<file path="src/rtl/mem_arbiter.sv">
// Two-port round-robin arbiter and four-cycle access sequencer for the shared memory.
// A granted access runs MAR load then data transfer; all memory strobes originate here.
module mem_arbiter #(
    parameter int ADDR_W = 16,
    parameter int DATA_W = 8
) (
    input  logic              i_clk,
    input  logic              i_rst_n,
    input  logic              i_req0,
    input  logic              i_req1,
    input  logic              i_we0,
    input  logic              i_we1,
    input  logic [ADDR_W-1:0] i_addr0,
    input  logic [ADDR_W-1:0] i_addr1,
    input  logic [DATA_W-1:0] i_wdata0,
    input  logic [DATA_W-1:0] i_wdata1,
    output logic [1:0]        o_gnt,
    output logic [1:0]        o_ack,
    output logic [DATA_W-1:0] o_rdata,
    output logic              o_busy,
    output logic [ADDR_W-1:0] o_mem_bus,
    output logic              o_mem_mar_write_en,
    output logic              o_mem_write_en,
    output logic              o_mem_out_en,
    input  logic [DATA_W-1:0] i_mem_out
);

    // state | meaning
    // IDLE  | waiting for a request; arbitration happens here
    // ADDR  | latched address on the bus, MAR load strobe
    // DATA  | write data + write strobe, or read output enable
    // DONE  | ack pulse to the served port
    typedef enum logic [1:0] {
        S_IDLE = 2'd0,
        S_ADDR = 2'd1,
        S_DATA = 2'd2,
        S_DONE = 2'd3
    } state_t;

    state_t             r_state;
    state_t             w_state_nxt;
    logic               r_last;
    logic               r_port;
    logic               r_we;
    logic [ADDR_W-1:0]  r_addr;
    logic [DATA_W-1:0]  r_wdata;
    logic [DATA_W-1:0]  r_rdata;
    logic               w_any_req;
    logic               w_sel;
    logic               w_grant;

    // On a tie the port not served last wins; otherwise the lone requester.
    always_comb begin
        w_any_req = i_req0 | i_req1;
        if (i_req0 && i_req1) begin
            w_sel = ~r_last;
        end else begin
            w_sel = i_req1;
        end
        w_grant = (r_state == S_IDLE) && w_any_req;
    end

    always_ff @(posedge i_clk or negedge i_rst_n) begin
        if (!i_rst_n) begin
            r_state <= S_IDLE;
        end else begin
            r_state <= w_state_nxt;
        end
    end

    always_comb begin
        w_state_nxt = r_state;
        case (r_state)
            S_IDLE:  if (w_any_req) w_state_nxt = S_ADDR;
            S_ADDR:  w_state_nxt = S_DATA;
            S_DATA:  w_state_nxt = S_DONE;
            S_DONE:  w_state_nxt = S_IDLE;
            default: w_state_nxt = S_IDLE;
        endcase
    end

    // Request attributes are frozen at grant so later port activity cannot disturb the access.
    always_ff @(posedge i_clk or negedge i_rst_n) begin
        if (!i_rst_n) begin
            r_last  <= 1'b1;
            r_port  <= 1'b0;
            r_we    <= 1'b0;
            r_addr  <= '0;
            r_wdata <= '0;
        end else if (w_grant) begin
            r_last  <= w_sel;
            r_port  <= w_sel;
            r_we    <= w_sel ? i_we1 : i_we0;
            r_addr  <= w_sel ? i_addr1 : i_addr0;
            r_wdata <= w_sel ? i_wdata1 : i_wdata0;
        end
    end

    always_ff @(posedge i_clk or negedge i_rst_n) begin
        if (!i_rst_n) begin
            r_rdata <= '0;
        end else if (r_state == S_DATA && !r_we) begin
            r_rdata <= i_mem_out;
        end
    end

    always_comb begin
        o_mem_bus          = '0;
        o_mem_mar_write_en = 1'b0;
        o_mem_write_en     = 1'b0;
        o_mem_out_en       = 1'b0;
        o_ack              = 2'b00;
        case (r_state)
            S_ADDR: begin
                o_mem_bus          = r_addr;
                o_mem_mar_write_en = 1'b1;
            end
            S_DATA: begin
                if (r_we) begin
                    o_mem_bus      = ADDR_W'(r_wdata);
                    o_mem_write_en = 1'b1;
                end else begin
                    o_mem_out_en   = 1'b1;
                end
            end
            S_DONE: begin
                o_ack = r_port ? 2'b10 : 2'b01;
            end
            default: begin
                o_mem_bus = '0;
            end
        endcase
    end

    always_comb begin
        o_busy  = (r_state != S_IDLE);
        o_gnt   = o_busy ? (r_port ? 2'b10 : 2'b01) : 2'b00;
        o_rdata = r_rdata;
    end

endmodule

</file>
<file path="config.mk">
export PLATFORM = ihp-sg13g2
export DESIGN_NAME = mem_arbiter
export DESIGN_NICKNAME = d
export VERILOG_FILES = /design/src/rtl/mem_arbiter.sv
export SDC_FILE = /design/constraint.sdc
export NUM_CORES = 1
export LEC_CHECK = 0
export BUFFER_PORTS_ARGS = -buffer_cell sg13g2_buf_2
export CORE_ASPECT_RATIO = 1.1
export CORE_UTILIZATION = 25
export DETAILED_ROUTE_END_ITERATION = 8
export PLACE_DENSITY = 0.5
export REMOVE_ABC_BUFFERS = 1
export SLEW_MARGIN = 20
export SYNTH_ARGS = -nofsm -noshare
export SYNTH_HDL_FRONTEND = slang
export SYNTH_SLANG_ARGS = --single-unit
export TNS_END_PERCENT = 5
</file>
<file path="constraint.sdc">
create_clock -name i_clk -period 1.25 [get_ports i_clk]
set_clock_uncertainty 0.2 [all_clocks]
set_input_delay 0.1875 -clock i_clk [delete_from_list [all_inputs] [get_ports i_clk]]
set_output_delay 0.1875 -clock i_clk [all_outputs]
set_load 0.1 [all_outputs]
</file>
==> impl_metrics.toml, run 1 <==
[cells_and_area]
post-route-util_pct = 46.40
syn2layout_area_growth_pct = 78.84
final.fill_count = 832
drive_gt1_share_pct = 33.41
fin_nets = 480
n_antenna_cell = 0

[timing]
holdWs_ns = 0.06909
setup_viol = 29
final_max_slew_viol_count = 0
rsz0062_at_grt = "true"
clock.fmax_mhz = 686.0
tightest_slew_ns = 0.2448
final.min_clock_period_ns = 1.458
relSlewSlack_pct = 90.24
hold_violations = 0
fin_crit_sh_pct = 116.6
final.setup.worst_slack_ns = -0.2077
drv_fanout = 0

[clock_network]
cts_tree = "built"
clk_pin_slew_worst_paths_ns = 0.04
clk_path_buf_depth = 2
htreeDepth = 3
clockRootBuffer = "buf_4"
cts_sinks = 37
cts_buffers = 9
worstSkewPairLatency_ns = 0.22

[routing]
wl_metal4_um = 332
dr_total_vias = 2339
antenna_left = 0
drt_iter0_drc = 120
drt-total-wl_um = 11120
wirelength_metal2_um = 5852
dr_wl_metal3_um = 4938
drc = 0
drt-pass1-iter-count = 4
vias_per_cell = 5.582
wire_per_inst_um = 26.55

[placement]
portBuffers = 93
dp_hpwl_um = 8744
place.gp.congestion = 0.5413
dp_slack_ns = -0.007337

[global_route]
grt_usage_pct = 6.108
grt_start_max_net_pins = 9
grt_pass1_wl_um = 17040
gr-total-overflow = 0
grt_antenna_before_repair = 0
grt_pass1_vias = 2457

[run]
drv_cap = 0

[synthesis]
synth_common_cells = "nand4_1 (50), dfrbpq_1 (37), o21ai_1 (35)"
netlist_area_mm2 = 0.003790
synth.most_common_cell = "nand4_1"
yosys.area.top_type = "dfrbpq_1"
yosysTopAreaCellShare_pct = 47.82
synth_flop_cell = "dfrbpq_1"
synth_cells = 228
synth-seq-cells = 37
yosysWarnings = 1
synth_seq_area_share_pct = 47.82
ys_types = 22
synth_area_leaders = "dfrbpq_1 (48%), nand4_1 (14%), o21ai_1 (8.4%), nand3_1 (6.7%), mux2_1 (3.8%)"
avgSynthCellArea_um2 = 16.62

[critical_path]
cpPeakStageDelay_ns = 0.22
cp.arrival_ns = 1.07
regToRegStartpoint = "r_state[0]"
reg2reg_slack_ns = -0.04
worstSetupStartpointType = "flop"
cp_cell_sequence = "inv_2, nand3_1, buf_2, o21ai_1, buf_16"
worst-r2r-cell-count = 6
worstSetupPathType = "flop to output port"
cp.required_ns = 0.86
cpMaxStageDelayCell = "o21ai_1"
end_kind = "output port"
critical_path.max_fanout = 6
r2r-end = "r_addr[8]"

[worst_hold_path]
min_to = "r_port"
hp-start = "i_req1"
min_path_type = "primary input to flop"
hold_path_depth = 4

[floorplan]
tapCellCount = 0
rows = 33
io_pins = 94
fp.dieW_um = 152.4
dieArea_mm2 = 0.02501
core_area_mm2 = 0.01461
start_util_pct = 25.94
die_h_um = 164.1

[pwr]
power_frac_clock_pct = 6.9
power.leakage_nw = 571.1
pwr_density_cell_mw_per_mm2 = 1156
switching_share_pct = 39.36
p_sw_w = 0.003083
internal_power_w = 0.004750
seqPwrFrac_pct = 33.4
share_comb_of_total_power_pct = 59.7
vdd_ir_drop_max_v = 0.01501

[run_status]
violations = "setup timing"
status = "finished, violations left"
-- layout by cell type (no fill, tap or decap), types with 2 or more instances in the layout --
cell type / n
o21ai_1: 35
and2_2: 9
buf_16: 22
nand4_1: 50
nand3_1: 28
buf_4: 14
nor2_1: 2
nor2_2: 2
buf_8: 8
buf_1: 34
buf_2: 77
mux2_1: 8
dfrbpq_1: 34
dfrbpq_2: 3
nand2_1: 10
inv_1: 13
nand2b_1: 3
dlygate4sd3_1: 60
-- repair_timing --
| item | 4_1_cts | 5_1_grt |
|---|---|---|
| hold buffers | 60 | 0 |
| endpoints found under the setup margin | 30 | 41 |
| hold endpoints to repair | 34 | 0 |
| pin swaps | 3 | 3 |
| setup buffers | 1 | 3 |
| cloned | 0 | 0 |
| gates resized for setup | 29 | 6 |
-- flip-flops by register name, indices dropped and copies added (netlist names) --
| register | flops |
|---|---|
| r_we | 1 |
| o_rdata | 8 |
| r_addr | 16 |
| r_state | 2 |
| r_port | 1 |
| r_last | 1 |
| r_wdata | 8 |
-- worst max-delay path, delay by kind of cell, from the launching register on --
| family | cells | cell delay (ns) |
|---|---|---|
| flops | 1 | 0.20 |
| simple gates | 1 | 0.09 |
| buf+inv | 3 | 0.33 |
| compound gates | 1 | 0.22 |
-- cell families (layout without fill, tap and decap cells) --
logic type	after synthesis	count (layout)	share of synthesized area [%]
AO/OA/AOI/OAI	36	36	8.617
buffers and inverters	39	230	11.92
flip-flops	37	37	47.82
multiplexers	8	8	3.830
AND/OR/NAND/NOR	108	108	27.81
-- power groups by stage --
stage	sequential [W]	combinational [W]	clock [W]
floorplan	0.00301	0.00193	0
global placement	0.00262	0.00429	0
detailed placement	0.00263	0.00430	0
CTS	0.00262	0.00464	0.000565
global route	0.00266	0.00493	0.000609
finish	0.00261	0.00468	0.000542
-- cell type report --
class                           count  area, µm²  area share [%]
Sequential cell                    37       1818           26.82
Clock buffer                        9      130.6           1.927
Inverter                           12      72.58           1.071
Timing Repair Buffer              206       3184           46.98
Multi-Input combinational cell    152       1557           22.97
Clock inverter                      3      16.33          0.2409
-- metal layers --
layer	share of wire, %	global-route usage [%]
Metal4	3.0	0
Metal2	53	15.58
Metal3	44	9.657
Metal5	0	0
-- worst max path at each step --
stage	from	endpoint
after CTS	r_state[1]	o_mem_bus[4]
after detailed placement	r_state[0]	o_mem_bus[13]
after global placement	r_state[1]	o_mem_bus[4]
final	r_state[0]	o_mem_bus[4]
after floorplan	r_state[0]	o_mem_bus[0]
after global routing	r_state[0]	o_mem_bus[4]
-- per-stage QoR --
step	total power, W	setup TNS (ns)	area, µm²	instances
2_1_floorplan	0.004939	-34.36	3409	201
3_3_place_gp	0.006905	0	5445	343
3_5_place_dp	0.006930	-0.01097	5445	343
4_1_cts	0.007829	-3.105	6724	416
5_1_grt	0.008200	-5.893	6779	419
6_report	0.007833	-2.522	6779	419
(Power assumes the default switching activity.)
==> run 2: changes to the inputs <==
- REMOVE_ABC_BUFFERS: 1 -> not set
==> impl_metrics.toml, run 2 (same netlist as run 1, synthesis figures left out) <==
[run_status]
status = "finished, violations left"
violations = "setup timing"

[cells_and_area]
multi_input_area_mm2 = 0.001557
syn2layout_area_growth_pct = 77.07
n_antenna_cell = 0
top_register = "r_addr"
drive_gt1_share_pct = 34.53
final_common_cell = "buf_2"
fin_nets = 478
final_cell_mix = "buf_2 (80), dlygate4sd3_1 (61), nand4_1 (50), o21ai_1 (35), dfrbpq_1 (35)"
ff_latch_area_mm2 = 0.001816
final_area_mm2 = 0.006711
largest_reg_flops = 16
post-route-util_pct = 45.94
final.fill_count = 870

[run]
drv_cap = 0

[pwr]
pwr_density_cell_mw_per_mm2 = 1159
vdd_ir_drop_max_v = 0.01040
power.leakage_nw = 567.1

[critical_path]
cpPeakStageDelay_ns = 0.21
worstSetupPathType = "flop to output port"
end_kind = "output port"
cp.arrival_ns = 1.07
cpMaxStageDelayCell = "o21ai_1"
critical_path.max_fanout = 8
worstSetupStartpointType = "flop"
cp.required_ns = 0.86
cp_cell_sequence = "inv_2, nand3_1, buf_4, o21ai_1, buf_16"

[floorplan]
core_area_mm2 = 0.01461
rows = 33
dieArea_mm2 = 0.02501
tapCellCount = 0
io_pins = 94
start_util_pct = 25.94
die_h_um = 164.1
fp.dieW_um = 152.4

[placement]
dp_slack_ns = -0.004276
portBuffers = 93
place.gp.congestion = 0.5098
placed_area_mm2 = 0.005351
dp_hpwl_um = 8735

[global_route]
grt_pass1_vias = 2555
grt_start_max_net_pins = 9
grt_pass1_wl_um = 17720
gr-total-overflow = 0
grt_usage_pct = 6.396
grt_antenna_before_repair = 0

[timing]
final_max_slew_viol_count = 0
drv_fanout = 0
final.setup.worst_slack_ns = -0.2095
clock.fmax_mhz = 685.2
hold_violations = 0
relSlewSlack_pct = 89.04
fin_crit_sh_pct = 116.8
setup_viol = 21
final.min_clock_period_ns = 1.459
rsz0062_at_grt = "true"
tightest_slew_ns = 0.2748

[routing]
wl_metal4_um = 167
drt-total-wl_um = 11480
wire_per_inst_um = 27.54
drt_iter0_drc = 127
drt-pass1-iter-count = 4
vias_per_cell = 5.688
dr_total_vias = 2372
dr_wl_metal3_um = 4802
wirelength_metal2_um = 6513
drc = 0
antenna_left = 0

[clock_network]
cts_sinks = 37
clk_pin_slew_worst_paths_ns = 0.04
clockRootBuffer = "buf_4"
clk_path_buf_depth = 2
htreeDepth = 3
cts_buffers = 9
cts_tree = "built"
worstSkewPairLatency_ns = 0.23

[synthesis]
synth.net_count = 290

[worst_hold_path]
min_path_type = "primary input to flop"
[run 2: repair_timing]
item	4_1_cts	5_1_grt
endpoints found under the setup margin	24	43
hold buffers	60	1
pin swaps	2	23
setup buffers	3	1
gates resized for setup	18	23
gates cloned	0	0
hold endpoints to repair	33	2
[run 2: worst paths after layout]
path                            start           end  slack, ns  cells after the start
max                        r_state[0]  o_mem_bus[4]      -0.21                      5
min                            i_req1          r_we       0.02                      3
max reg2reg                r_state[0]     r_addr[5]       0.03                      6
min reg2reg                o_rdata[1]    o_rdata[1]       0.12                      1
max in group asynchronous     i_rst_n    o_rdata[5]       0.14                      3
min in group asynchronous     i_rst_n          r_we       0.36                      2
[run 2: per-stage QoR]
stage	cells	setup TNS, ns	hold WS [ns]	total power, W
after floorplan	228	-5.313	0.08056	0.005250
after global placement	340	0	0.1076	0.006794
after detailed placement	340	-0.004276	0.1085	0.006826
after CTS	415	-3.479	0.005873	0.007674
after global routing	417	-4.504	0.01275	0.008158
final	417	-2.697	0.01534	0.007779
[run 2: where the power goes]
| part | internal (W) | switching, W | total, W |
|---|---|---|---|
| clock network | 0.000271 | 0.000284 | 0.000556 |
| logic | 0.00199 | 0.00262 | 0.00461 |
| registers | 0.00241 | 0.000207 | 0.00261 |
[run 2: per-layer routing]
metal / GRT usage [%] / part of all wire, % / up-vias
Metal4: 0.1129 / 1.5 / 0
Metal2: 17.14 / 57 / 1097
Metal3: 9.422 / 42 / 33
Metal5: 0 / 0 / -
Metal1: - / - / 1242
[run 2: critical path: cells and delay by family (launching register included)]
| family | cells | cell delay (ns) |
|---|---|---|
| simple gates | 1 | 0.11 |
| flops | 1 | 0.20 |
| buf+inv | 3 | 0.31 |
| compound gates | 1 | 0.21 |
[run 2: area by class of cell]
class | instances | area share [%]
timing repair buffer | 204 | 46.44
inverter | 12 | 1.108
multi-input combinational | 152 | 23.20
clock buffer | 9 | 1.946
clock inverter | 3 | 0.2433
sequential | 37 | 27.06
==> run 3: changes to the inputs <==
- BUFFER_PORTS_ARGS: -buffer_cell sg13g2_buf_2 -> -buffer_cell sg13g2_buf_1
==> impl_metrics.toml, run 3 (same netlist as run 1, synthesis figures left out) <==
[run_status]
violations = "setup timing"
status = "finished, violations left"

[global_route]
grt_antenna_before_repair = 0
grt_pass1_vias = 2543
grt_pass1_wl_um = 17340
gr-total-overflow = 0
grt_usage_pct = 6.332
grt_start_max_net_pins = 9

[timing]
hold_violations = 0
clock.fmax_mhz = 710.0
drv_fanout = 0
final.setup.worst_slack_ns = -0.1584
tightest_slew_ns = 0.2881
relSlewSlack_pct = 88.51
final_max_slew_viol_count = 0
fin_crit_sh_pct = 112.7
final.min_clock_period_ns = 1.408
rsz0062_at_grt = "true"
setup_viol = 20

[critical_path]
cp_top_family = "buffers and inverters"
worstSetupStartpointType = "flop"
cp.arrival_ns = 1.02
cpPeakStageDelay_ns = 0.20
end_kind = "output port"
worst-r2r-cell-count = 5
cp.required_ns = 0.86
worst-path-stages = 5
worstSetupPathType = "flop to output port"
critical_path.max_fanout = 8
startpoint = "r_state[0]"
cp_cell_sequence = "inv_2, nand3_1, buf_4, o21ai_1, buf_8"
cpMaxStageDelayCell = "dfrbpq_2"
path_buf_inv = 3
regToRegStartpoint = "r_state[1]"

[cells_and_area]
final.fill_count = 930
n_antenna_cell = 0
fin_nets = 475
ff_latch_area_mm2 = 0.001818
syn2layout_area_growth_pct = 61.70
multi_input_area_mm2 = 0.001542
final_cells = 414
post-route-util_pct = 41.95
final_common_cell = "buf_1"
drive_gt1_share_pct = 17.39
largest_reg_flops = 16
final_area_mm2 = 0.006129
top_register = "r_addr"
final_cell_mix = "buf_1 (92), dlygate4sd3_1 (58), nand4_1 (50), o21ai_1 (35), dfrbpq_1 (34)"

[placement]
placed_area_mm2 = 0.004915
placedCellCount = 342
portBuffers = 93
dp_hpwl_um = 8753
place.gp.congestion = 0.5164

[pwr]
power.leakage_nw = 578.4
pwr_density_cell_mw_per_mm2 = 1170
vdd_ir_drop_max_v = 0.007919

[routing]
drc = 0
drt_iter0_drc = 142
wirelength_metal2_um = 6122
wl_metal4_um = 382
dr_total_vias = 2381
dr_wl_metal3_um = 4686
drt-total-wl_um = 11190
wire_per_inst_um = 27.03
antenna_left = 0
vias_per_cell = 5.751
drt-pass1-iter-count = 4

[clock_network]
clockRootBuffer = "buf_4"
clk_path_buf_depth = 2
clk_pin_slew_worst_paths_ns = 0.04
worstSkewPairLatency_ns = 0.23
htreeDepth = 3
cts_tree = "built"
cts_buffers = 9
cts_sinks = 37

[floorplan]
die_h_um = 164.1
start_util_pct = 25.94
io_pins = 94
fp.dieW_um = 152.4
dieArea_mm2 = 0.02501
tapCellCount = 0
rows = 33
core_area_mm2 = 0.01461

[worst_hold_path]
hold_path_depth = 4
min_path_type = "primary input to flop"
hp-start = "i_req1"

[run]
drv_cap = 0

[synthesis]
synth.net_count = 290
## run 3: changes by cell type in the layout (fill, tap and decap cells not counted), sizes merged
| cell | before | now |
|---|---|---|
| dlygate4sd3 | 61 | 58 |
## run 3: area by class of cell
type | instances | area share, %
clock buffer | 9 | 2.131
clock inverter | 3 | 0.2664
inverter | 12 | 1.214
multi-input combinational | 152 | 25.16
sequential | 37 | 29.66
timing repair buffer | 201 | 41.56
## run 3: through the flow
stage | total power (W) | worst slack [ns] | setup TNS [ns] | hold slack (ns)
after floorplan | 0.005250 | -0.3447 | -5.313 | 0.08056
after global placement | 0.006341 | 0.03466 | 0 | 0.1086
after detailed placement | 0.006368 | 0.02194 | 0 | 0.1114
after CTS | 0.007138 | -0.1556 | -2.438 | 0.09253
after global routing | 0.007522 | -0.2298 | -4.040 | 0.1047
final | 0.007168 | -0.1584 | -2.254 | 0.09669
## run 3: timing repair
| item | CTS | global route |
|---|---|---|
| hold endpoints to repair | 33 | 0 |
| setup buffers | 2 | 0 |
| gates resized for setup | 14 | 6 |
| setup endpoints to repair | 22 | 25 |
| pin swaps | 2 | 3 |
| cloned | 0 | 0 |
| hold buffers | 58 | 0 |
## run 3: path summary, 6_finish.rpt
check,end,slack [ns]
min in group asynchronous,r_wdata[4],0.16
worst max-delay path,o_mem_bus[7],-0.16
worst max register to register,r_wdata[3],0.04
worst min-delay path,r_wdata[7],0.1
worst min register to register,o_rdata[3],0.12
max in group asynchronous,r_addr[4],0.51
## run 3: worst min-delay path, cell delays in order
cell     delay [ns]
buf_1          0.10
buf_1          0.10
nand4_1        0.05
nand3_1        0.06
## run 3: where the power goes
| group | internal (W) | switching [W] | total [W] |
|---|---|---|---|
| logic | 0.00147 | 0.00251 | 0.00398 |
| clock network | 0.000271 | 0.000287 | 0.000558 |
| registers | 0.00241 | 0.000220 | 0.00263 |
| total | 0.00415 | 0.00302 | 0.00717 |
## run 3: per-layer routing
layer | global-route usage (%) | part of all wire (%)
Metal2 | 17.44 | 55
Metal3 | 8.939 | 42
Metal4 | 0.1693 | 3.4
Metal5 | 0 | 0.0089
